[config.mk]
export PLATFORM = asap7
export DESIGN_NAME = tone_synth
export DESIGN_NICKNAME = d
export VERILOG_FILES = /design/src/rtl/tone_synth.sv
export SDC_FILE = /design/constraint.sdc
export NUM_CORES = 1
export LEC_CHECK = 0
export BUFFER_PORTS_ARGS = -buffer_cell BUFx3_ASAP7_75t_R
export CORE_ASPECT_RATIO = 0.9
export CORE_UTILIZATION = 40
export CORNER = BC
export DETAILED_ROUTE_END_ITERATION = 10
export HOLD_SLACK_MARGIN = 5.0
export PLACE_DENSITY_LB_ADDON = 0.15
export SLEW_MARGIN = 10
export SYNTH_ARGS = -nofsm -noshare
export SYNTH_HDL_FRONTEND = slang
export SYNTH_SLANG_ARGS = --single-unit
[constraint.sdc]
# times in ps, capacitances in fF
create_clock -name clk -period 230 [get_ports clk]
set_input_delay 46 -clock clk [delete_from_list [all_inputs] [get_ports clk]]
set_output_delay 46 -clock clk [all_outputs]
set_load 10 [all_outputs]
[src/rtl/tone_synth.sv]
// tone_synth: turns a 4-bit note code plus a play enable into a 50%-duty
// square wave for the piezo buzzer. A new note is taken only at the end of a
// full period, so the pin never carries a truncated pulse. Rest codes
// (0, 11..15) and a low enable silence the pin, and a silent pin is low.
//
// enable is a level, not a handshake. The sequencer holds it high for the
// whole sound, and dropping it cuts the tone off at the next clock edge.
// tone_active is a direct copy of the FSM state (1 = RUN), so it doubles as
// the state observation point.
module tone_synth #(
  parameter int CLK_FREQ   = 25_000_000,
  parameter int COUNT_BITS = 16
) (
  input  logic       clk,
  input  logic       rst_n,
  input  logic [3:0] note,
  input  logic       enable,
  output logic       buzzer_out,
  output logic       tone_active
);

  // Half-period in clock cycles, rounded to nearest; f is in centihertz.
  function automatic longint calc_half(input longint f_chz);
    return (longint'(CLK_FREQ) * 50 + f_chz / 2) / f_chz;
  endfunction

  localparam longint H_C6 = calc_half(104650);
  localparam longint H_D6 = calc_half(117466);
  localparam longint H_E6 = calc_half(131851);
  localparam longint H_F6 = calc_half(139691);
  localparam longint H_G6 = calc_half(156798);
  localparam longint H_B6 = calc_half(197553);
  localparam longint H_C7 = calc_half(209300);
  localparam longint H_G5 = calc_half(78399);
  localparam longint H_F4 = calc_half(34923);
  localparam longint H_B3 = calc_half(24694);

  // B3 is the lowest note, so it has the longest half-period.
  localparam longint MAX_HALF  = H_B3;
  localparam longint COUNT_MAX = (longint'(1) << COUNT_BITS) - 1;

  if (MAX_HALF > COUNT_MAX) begin : g_count_too_narrow
    $error("tone_synth: COUNT_BITS too small for the half-period table");
  end

  typedef enum logic {
    IDLE = 1'b0,
    RUN  = 1'b1
  } state_t;

  state_t                state, state_nxt;
  logic [COUNT_BITS-1:0] counter, counter_nxt;
  logic [3:0]            cur_note, cur_note_nxt;
  logic                  buzzer_nxt;

  function automatic logic note_valid(input logic [3:0] n);
    return (n >= 4'd1) && (n <= 4'd10);
  endfunction

  // Reload value for a half-period: HALF(n)-1. Rest codes never reach this.
  function automatic logic [COUNT_BITS-1:0] half_m1(input logic [3:0] n);
    logic [COUNT_BITS-1:0] h;
    case (n)
      4'd1:    h = COUNT_BITS'(H_C6);
      4'd2:    h = COUNT_BITS'(H_D6);
      4'd3:    h = COUNT_BITS'(H_E6);
      4'd4:    h = COUNT_BITS'(H_F6);
      4'd5:    h = COUNT_BITS'(H_G6);
      4'd6:    h = COUNT_BITS'(H_B6);
      4'd7:    h = COUNT_BITS'(H_C7);
      4'd8:    h = COUNT_BITS'(H_G5);
      4'd9:    h = COUNT_BITS'(H_F4);
      4'd10:   h = COUNT_BITS'(H_B3);
      default: h = COUNT_BITS'(1);
    endcase
    return h - COUNT_BITS'(1);
  endfunction

  // State, counter, note and pin registers; reset silences the pin at once.
  always_ff @(posedge clk or negedge rst_n) begin
    if (!rst_n) begin
      state      <= IDLE;
      counter    <= '0;
      cur_note   <= '0;
      buzzer_out <= 1'b0;
    end else begin
      state      <= state_nxt;
      counter    <= counter_nxt;
      cur_note   <= cur_note_nxt;
      buzzer_out <= buzzer_nxt;
    end
  end

  // Next-state logic: start on enable with a valid note, toggle on counter
  // expiry, and accept a note change or a rest only at the low->high boundary.
  always_comb begin
    state_nxt    = state;
    counter_nxt  = counter;
    cur_note_nxt = cur_note;
    buzzer_nxt   = buzzer_out;
    case (state)
      IDLE: begin
        counter_nxt = '0;
        buzzer_nxt  = 1'b0;
        if (enable && note_valid(note)) begin
          state_nxt    = RUN;
          cur_note_nxt = note;
          counter_nxt  = half_m1(note);
          buzzer_nxt   = 1'b1;
        end
      end
      RUN: begin
        if (!enable) begin
          // Immediate cutoff, regardless of where we are in the period.
          state_nxt   = IDLE;
          counter_nxt = '0;
          buzzer_nxt  = 1'b0;
        end else if (counter != '0) begin
          counter_nxt = counter - COUNT_BITS'(1);
        end else if (buzzer_out) begin
          // Mid-period toggle: the note is deliberately not resampled here.
          buzzer_nxt  = 1'b0;
          counter_nxt = half_m1(cur_note);
        end else if (note_valid(note)) begin
          // Full-period boundary: pick up whatever note is requested now.
          cur_note_nxt = note;
          counter_nxt  = half_m1(note);
          buzzer_nxt   = 1'b1;
        end else begin
          // Rest at the boundary: stay low and stop.
          state_nxt   = IDLE;
          counter_nxt = '0;
        end
      end
      default: begin
        state_nxt   = IDLE;
        counter_nxt = '0;
        buzzer_nxt  = 1'b0;
      end
    endcase
  end

  assign tone_active = (state == RUN);

endmodule

==> impl_metrics.json, run 1 <==
{
  "synth_cells": 253,
  "die-width_microns": 11.4,
  "seq_area_frac_synth": 0.264,
  "final_antenna_net_count": 0,
  "worstPathCellList": "AND4x1, AND4x1, AO21x1, AO21x1, OA21x2",
  "drive_above_1_share": 0.329,
  "ys_async_sr_fraction": 1.00,
  "dpl.hpwl_microns": 531,
  "core_region_area_sq_um": 75.2,
  "cts_tree": "built",
  "slowest_delay_ps": 62,
  "cts_max_path_buffers": 2,
  "cts.repair.resized": 0,
  "area_growth_pct": 10.0,
  "reg2regPathDepth": 5,
  "grt_pass1_wl_microns": 1110,
  "die_h_microns": 10.4,
  "avgSynthCellArea_sq_um": 0.125,
  "ys.flop_type": "DFFASRHQNx1",
  "num_rows": 30,
  "final_hold_viol_count": 0,
  "status": "complete, no violations",
  "cts.sinks": 22,
  "gp_congestion": 0.568,
  "synth_xor_area_frac": 0.0711,
  "grt.overflow.total": 0,
  "synth.distinct_cells": 35,
  "cp-start-kind": "flop",
  "synth_most_common_cell": "AO21x1",
  "drv_cap": 0,
  "ys_ff_latch": 22,
  "wirelength_microns": 692,
  "clk_pin_slew_ps": 29,
  "tns_ps": 0,
  "synth_common_cells": "AO21x1 (40), AND3x1 (23), DFFASRHQNx1 (22), NAND2x1 (19), OA21x2 (15)",
  "critical_path_buf_inv_count": 0,
  "io_pins": 9,
  "numPortBuffers": 8,
  "vias": 2530,
  "finalPower_mw": 1.39,
  "peakVddDrop_mv": 9.45,
  "post-cts-setup-buffers": 0,
  "fin_crit_sh": 0.970,
  "max_clock_freq_ghz": 4.48,
  "synth_area_leaders": "DFFASRHQNx1 (26%), AO21x1 (11%), AND3x1 (6.4%)",
  "worstMarginPinSlew_ps": 70.2,
  "netlist_area_sq_um": 31.6,
  "crit_fanout": 7,
  "fin_crit_ps": 223,
  "synth-simple-area-share": 0.257,
  "drt_iter0_markers": 75,
  "cp_slowest_cell": "DFFASRHQNx1",
  "post_drt_via_cell_ratio": 7.44,
  "regToRegSetupSlack_ps": 7,
  "clk_latency_ps": 36,
  "grt_pass1_vias": 2136,
  "rsz0062_at_grt": "false",
  "cts_buffers": 3,
  "r2r_end": "cur_note[0]",
  "fin_skew_ps": 3.37,
  "crit_required_ps": 255,
  "maxSlewViolCount": 0,
  "synth_compound_area_frac": 0.332,
  "synth_comb_area_leader": "compound AO/OA/AOI/OAI gates",
  "hp-class": "in2async",
  "relSlewSlack": 0.781,
  "grt_max_degree": 23,
  "cts_root_buf": "BUFx2",
  "cp_top_family": "simple AND/OR/NAND/NOR gates",
  "avgRoutedWirePerCell_microns": 2.04,
  "initial_core_util": 0.420,
  "synth_top_area_frac": 0.264,
  "yosysWarnings": 1,
  "setup_violations": 0,
  "path_class": "reg2reg",
  "cts_hold_repair.buffers": 0,
  "p_leak_nw": 20.1,
  "htreeDepth": 1,
  "fin_hold_ws_ps": 6.43,
  "fin_nets": 288,
  "die-area_sq_um": 119,
  "diodes": 0,
  "grt_use_total": 0.0736,
  "synth_fa_ha_area_frac": 0,
  "yosys.area.top_type": "DFFASRHQNx1",
  "drc": 0,
  "drt-pass1-iter-count": 4,
  "powerDensity_mw_per_mm2": 39900,
  "crit_arrival_ps": 248,
  "fill_cells": 427,
  "rr_startpoint": "counter[0]",
  "cp-end-kind": "flop"
}
-- cells in the final DEF, fill, tap and decap left out, types with 4 or more instances in the layout --
cell | Yosys | layout
TIEHIx1 | 1 | 22
NOR2x1 | 7 | 7
AO21x1 | 40 | 40
DFFASRHQNx1 | 22 | 22
AOI21x1 | 4 | 4
NAND2x1 | 19 | 19
OAI21x1 | 5 | 5
XNOR2x2 | 10 | 10
BUFx3 | 3 | 23
AND4x1 | 9 | 9
OA21x2 | 15 | 15
AO21x2 | 4 | 4
OR3x1 | 5 | 5
INVx1 | 10 | 10
AO32x1 | 8 | 8
OA211x2 | 10 | 10
AND3x1 | 23 | 23
XOR2x2 | 4 | 4
AND2x2 | 12 | 12
-- kinds of logic (layout without fill, tap and decap cells) --
family / after synthesis / in the layout
compound gates: 99 / 99
simple gates: 86 / 86
buf+inv: 31 / 37
flops: 22 / 22
xor+xnor: 14 / 14
other cells: 1 / 22
-- final cells by class --
class                   instances  area (sq um)  area share
tie cells                      22         0.962      0.0277
inverters                      10         0.437      0.0126
multi-input cells             199          20.8       0.600
flip-flops and latches         22          8.34       0.240
clock buffers                   4         0.394      0.0113
repair buffers                 23          2.01      0.0579
well taps                      60          1.75      0.0504
-- registers in the layout, summed over array words and instances, names as in the netlist --
register,flops
cur_note,4
counter,16
buzzer_out,1
tone_active,1
-- layer usage --
metal | vias up | GRT usage | routed length [microns]
M1 | 965 | - | -
M2 | 1425 | 0.207 | 311
M3 | 131 | 0.131 | 320
M4 | 9 | 0.00907 | 50
M5 | 0 | 0.0137 | 9
M6 | 0 | 0 | 0
M7 | - | 0 | 0
-- metrics by stage --
stage	setup WS (ps)	instance area, sq um	cells	utilization
2_1_floorplan	24.5	32.5	274	-
3_3_place_gp	14.9	34.4	336	0.457
3_5_place_dp	14.6	34.4	336	0.457
4_1_cts	9.12	34.7	340	0.462
5_1_grt	2.52	34.7	340	0.462
6_report	6.79	34.7	340	0.462
-- where the power goes --
group / internal (mW) / switching [mW]
clock network: 0.0374 / 0.0459
logic: 0.534 / 0.490
registers: 0.210 / 0.0696
-- worst max-delay path by stage --
| stage | start | end | depth (start not counted) |
|---|---|---|---|
| 2_1_floorplan | counter[1] | counter[14] | 6 |
| 3_3_place_gp | counter[0] | cur_note[3] | 5 |
| 3_5_place_dp | counter[0] | cur_note[0] | 5 |
| 4_1_cts | counter[0] | cur_note[0] | 5 |
| 5_1_grt | counter[0] | cur_note[3] | 5 |
| 6_report | counter[0] | cur_note[0] | 5 |
Power figures use the tool's default switching activity.
==> run 2, diff against run 1 <==
--- a/config.mk
+++ b/config.mk
@@ -7,8 +7,9 @@
 export LEC_CHECK = 0
 export BUFFER_PORTS_ARGS = -buffer_cell BUFx3_ASAP7_75t_R
 export CORE_ASPECT_RATIO = 0.9
-export CORE_UTILIZATION = 40
+export CORE_UTILIZATION = 45
 export CORNER = BC
+export CTS_CLUSTER_SIZE = 25
 export DETAILED_ROUTE_END_ITERATION = 10
 export HOLD_SLACK_MARGIN = 5.0
 export PLACE_DENSITY_LB_ADDON = 0.15
==> run 2 against run 1 <==
Net effect: total power down 2.3%; sequential share of layout area increased by 0.16 points; core utilization increased by 3.9 points; wire length down 0.58%; sequential power increased by 1%; die area down 9.1%; global-route usage up 0.51 points; first-iteration DRC count grew 24%; final cell count decreased by 0.88%; count of clock-buffer cells in the layout is 1 lower; non-clock buffer count unchanged; critical endpoint is now counter[7]; highest routed layer unchanged.
==> impl_metrics.json, run 2 (synthesized netlist as in run 1, its figures left out) <==
{
  "path_class": "reg2reg",
  "die-area_sq_um": 108,
  "hp-class": "in2async",
  "dpl.hpwl_microns": 521,
  "clk_pin_slew_ps": 28,
  "drv_cap": 0,
  "avgRoutedWirePerCell_microns": 2.04,
  "fin_crit_sh": 0.938,
  "p_int_mw": 0.753,
  "numPortBuffers": 8,
  "cp-end-kind": "flop",
  "grt_max_degree": 23,
  "combPwrFrac": 0.745,
  "post-cts-setup-buffers": 0,
  "largest-register": "counter",
  "htreeDepth": 1,
  "initial_core_util": 0.458,
  "tns_ps": 0,
  "core_region_area_sq_um": 68.9,
  "slowest_delay_ps": 58,
  "relSlewSlack": 0.787,
  "cts_hold_repair.buffers": 0,
  "fin_nets": 288,
  "peakVddDrop_mv": 6.84,
  "fin_skew_ps": 3.03,
  "gp_congestion": 0.549,
  "cts_root_buf": "BUFx2",
  "num_rows": 29,
  "drc": 0,
  "drive_above_1_share": 0.326,
  "maxSlewViolCount": 0,
  "final_hold_viol_count": 0,
  "critical_path_buf_inv_count": 0,
  "layout_setup_ws_ps": 14.3,
  "die_h_microns": 9.95,
  "power_frac_clock": 0.046,
  "regToRegSetupSlack_ps": 14,
  "layout_commonest_cell": "AO21x1",
  "grt_use_total": 0.0787,
  "grt_pass1_wl_microns": 1090,
  "largest_register_ff_count": 16,
  "rsz0062_at_grt": "false",
  "crit_required_ps": 263,
  "status": "complete, no violations",
  "reg.largest.list": "counter (16), cur_note (4)",
  "fin_crit_ps": 216,
  "crit_arrival_ps": 249,
  "cts.repair.resized": 0,
  "place_ws_ps": 19.1,
  "final_antenna_net_count": 0,
  "seq_power_share": 0.209,
  "drt-pass1-iter-count": 4,
  "switching_share": 0.444,
  "cp-start-kind": "flop",
  "cts.sinks": 22,
  "worstPathCellList": "AND5x2, AND4x1, NAND2x1, AO21x1, AO32x1, AO22x1",
  "power.switching_mw": 0.601,
  "cts_tree": "built",
  "setup_violations": 0,
  "grt.overflow.total": 0,
  "drt_iter0_markers": 93,
  "layout_common_cells": "AO21x1 (40), AND3x1 (23), BUFx3 (23)",
  "cp_slowest_cell": "DFFASRHQNx1",
  "cp_top_family": "simple AND/OR/NAND/NOR gates",
  "vias": 2531,
  "cts_max_path_buffers": 2,
  "reg2regPathDepth": 6,
  "powerDensity_mw_per_mm2": 39200,
  "crit_fanout": 12,
  "cp.depth": 6,
  "diodes": 0,
  "max_clock_freq_ghz": 4.64,
  "fill_cells": 381,
  "clk_latency_ps": 36,
  "worstMarginPinSlew_ps": 68.3,
  "io_pins": 9,
  "post_drt_via_cell_ratio": 7.51,
  "cts_buffers": 3,
  "p_leak_nw": 20.0,
  "area_growth_pct": 9.28,
  "die-width_microns": 10.8,
  "grt_pass1_vias": 2214,
  "wirelength_microns": 688
}
-- run 2: cell types whose count changed in the layout (fill, tap and decap cells not counted), sizes merged --
| cell | change |
|---|---|
| BUF | -1 |
-- run 2: metal layers --
layer	routed length, microns	part of all wire	vias to the layer above	global-route usage
M1	-	-	964	-
M2	275	0.40	1420	0.196
M3	342	0.50	140	0.157
M4	61	0.089	7	0.0117
M5	9	0.013	0	0.0149
M6	0	0	0	0
M7	0	0	-	0
-- run 2: power groups by stage --
stage	Clock (mW)	Combinational [mW]	Sequential [mW]
2_1_floorplan	0	0.906	0.274
3_3_place_gp	0	1.00	0.288
3_5_place_dp	0	0.997	0.288
4_1_cts	0.0621	1.00	0.284
5_1_grt	0.0667	1.05	0.289
6_report	0.0624	1.01	0.284
-- run 2: final timing paths --
kind / from / endpoint
max in group asynchronous: rst_n / cur_note[2]
worst min-delay path: rst_n / counter[6]
worst max-delay path: counter[0] / counter[7]
worst max register to register: counter[0] / counter[7]
min in group clk: note[3] / cur_note[3]
worst min register to register: buzzer_out / buzzer_out
-- run 2: layout make-up --
cell class,instances,area (sq um),share of cell area
Multi-Input combinational cell,199,20.8,0.604
Sequential cell,22,8.34,0.242
Timing Repair Buffer,23,2.01,0.0583
Tap cell,58,1.69,0.0490
Tie cell,22,0.962,0.0279
Inverter,10,0.437,0.0127
Clock buffer,3,0.219,0.00634
-- run 2: through the flow --
stage	cell area, sq um	hold WS, ps	utilization	total power, mW	std cells
final	34.5	9.16	0.501	1.35	337
after global routing	34.5	7.91	0.501	1.40	337
after global placement	34.3	51.2	0.498	1.29	334
after CTS	34.5	10.9	0.501	1.35	337
after detailed placement	34.3	51.1	0.498	1.29	334
after floorplan	32.5	29.1	-	1.18	274
==> run 3, diff against run 2 <==
--- a/config.mk
+++ b/config.mk
@@ -13,6 +13,7 @@
 export DETAILED_ROUTE_END_ITERATION = 10
 export HOLD_SLACK_MARGIN = 5.0
 export PLACE_DENSITY_LB_ADDON = 0.15
+export REMOVE_ABC_BUFFERS = 1
 export SLEW_MARGIN = 10
 export SYNTH_ARGS = -nofsm -noshare
 export SYNTH_HDL_FRONTEND = slang
==> run 3 against run 2 <==
Net effect: critical path depth did not move; clock skew grew 1.6 ps; global-route usage is 0.11 points lower; non-clock buffer count decreased by 2; fmax is 2.4% lower; clock power up 33%; total power grew 0.82%; worst hold slack got worse by 0.72 ps; sequential cell count did not move; core utilization unchanged; wire length shrank 1.0%.
==> impl_metrics.json, run 3 (synthesized netlist as in run 1, its figures left out) <==
{
  "status": "complete, no violations",
  "place_ws_ps": 16.0,
  "cp-start-kind": "flop",
  "grt_pass1_vias": 2173,
  "avgRoutedWirePerCell_microns": 2.03,
  "diodes": 0,
  "dpl.hpwl_microns": 527,
  "vias": 2481,
  "crit_arrival_ps": 245,
  "fin_crit_ps": 221,
  "stdcell_count": 336,
  "slowest_delay_ps": 62,
  "p_leak_nw": 20.0,
  "fin_crit_sh": 0.961,
  "critical_path_buf_inv_count": 0,
  "drive_above_1_share": 0.324,
  "num_rows": 29,
  "fin_nets": 286,
  "die-width_microns": 10.8,
  "die-area_sq_um": 108,
  "detailroute.wirelength.m3_microns": 335,
  "drc": 0,
  "drv_cap": 0,
  "final_area_sq_um": 34.5,
  "rsz0062_at_grt": "false",
  "relSlewSlack": 0.775,
  "io_pins": 9,
  "cts_root_buf": "BUFx2",
  "layout_common_cells": "AO21x1 (40), AND3x1 (23), DFFASRHQNx1 (22), TIEHIx1 (22), BUFx3 (21)",
  "cts.repair.resized": 0,
  "crit_required_ps": 253,
  "postPlaceCellArea_sq_um": 34.1,
  "fill_cells": 406,
  "dp.cells": 332,
  "worstPathCellList": "AND5x2, AND5x1, OA211x2, OA21x2, AO32x1, OA21x2",
  "largest-register": "counter",
  "final_antenna_net_count": 0,
  "grt_pass1_wl_microns": 1080,
  "setup_violations": 0,
  "peakVddDrop_mv": 8.86,
  "path_class": "reg2reg",
  "gp_congestion": 0.552,
  "cts.sinks": 22,
  "htreeDepth": 1,
  "layout_commonest_cell": "AO21x1",
  "cts_hold_repair.buffers": 0,
  "grt_max_degree": 23,
  "core_region_area_sq_um": 68.9,
  "tns_ps": 0,
  "hp-class": "in2async",
  "cts_max_path_buffers": 2,
  "wl_m2_microns": 290,
  "max_clock_freq_ghz": 4.52,
  "reg.largest.list": "counter (16), cur_note (4)",
  "numPortBuffers": 8,
  "cp-end-kind": "flop",
  "drt_iter0_markers": 85,
  "area_growth_pct": 9.28,
  "maxSlewViolCount": 0,
  "fin_skew_ps": 4.61,
  "cp_common_cell": "OA21x2",
  "grt.overflow.total": 0,
  "post-route-util": 0.501,
  "layout_setup_ws_ps": 8.96,
  "worstMarginPinSlew_ps": 72.1,
  "powerDensity_mw_per_mm2": 39600,
  "die_h_microns": 9.95,
  "largest_register_ff_count": 16,
  "post-cts-setup-buffers": 0,
  "cts_buffers": 3,
  "clk_latency_ps": 37,
  "fin_hold_ws_ps": 8.44,
  "finalPower_mw": 1.37,
  "cts_tree": "built",
  "crit_fanout": 6,
  "wl_m4_microns": 48,
  "initial_core_util": 0.458,
  "wirelength_microns": 681,
  "final_hold_viol_count": 0,
  "cp_top_family": "simple AND/OR/NAND/NOR gates",
  "drt-pass1-iter-count": 4,
  "clk_pin_slew_ps": 30,
  "grt_use_total": 0.0776,
  "post_drt_via_cell_ratio": 7.38,
  "cp_slowest_cell": "DFFASRHQNx1"
}
-- run 3: cell types whose count changed in the layout (fill, tap and decap cells not counted), sizes merged --
cell	delta
BUF	-1
-- run 3: report_power, final --
| part | switching, mW | leakage [nW] | internal [mW] | total, mW |
|---|---|---|---|---|
| clock network | 0.0453 | 0.283 | 0.0374 | 0.0827 |
| registers | 0.0716 | 2.38 | 0.210 | 0.282 |
| logic | 0.480 | 17.3 | 0.521 | 1.00 |
| total | 0.597 | 20.0 | 0.768 | 1.37 |
-- run 3: layout make-up --
class / count / area (sq um) / area share
Clock buffer: 4 / 0.394 / 0.0114
Inverter: 10 / 0.437 / 0.0127
Multi-Input combinational cell: 199 / 20.8 / 0.604
Sequential cell: 22 / 8.34 / 0.242
Tap cell: 58 / 1.69 / 0.0490
Tie cell: 22 / 0.962 / 0.0279
Timing Repair Buffer: 21 / 1.84 / 0.0532
-- run 3: worst paths after layout --
path / startpoint / end / slack (ps) / cells after the start
hold reg to reg: cur_note[2] / cur_note[2] / 64 / 2
setup reg to reg: counter[0] / counter[14] / 9 / 6
max in group asynchronous: rst_n / buzzer_out / 205 / 1
hold / removal: rst_n / counter[5] / 8 / 1
setup / recovery: counter[0] / counter[14] / 9 / 6
min in group clk: note[3] / cur_note[3] / 31 / 2
-- run 3: metal layers --
metal  part of all wire  GRT usage  vias to the layer above
M5               0.0073     0.0117                        0
M7                    0          0                        -
M2                 0.43      0.193                     1388
M1                    -          -                      961
M4                0.070     0.0150                        4
M6                    0          0                        0
M3                 0.49      0.155                      128
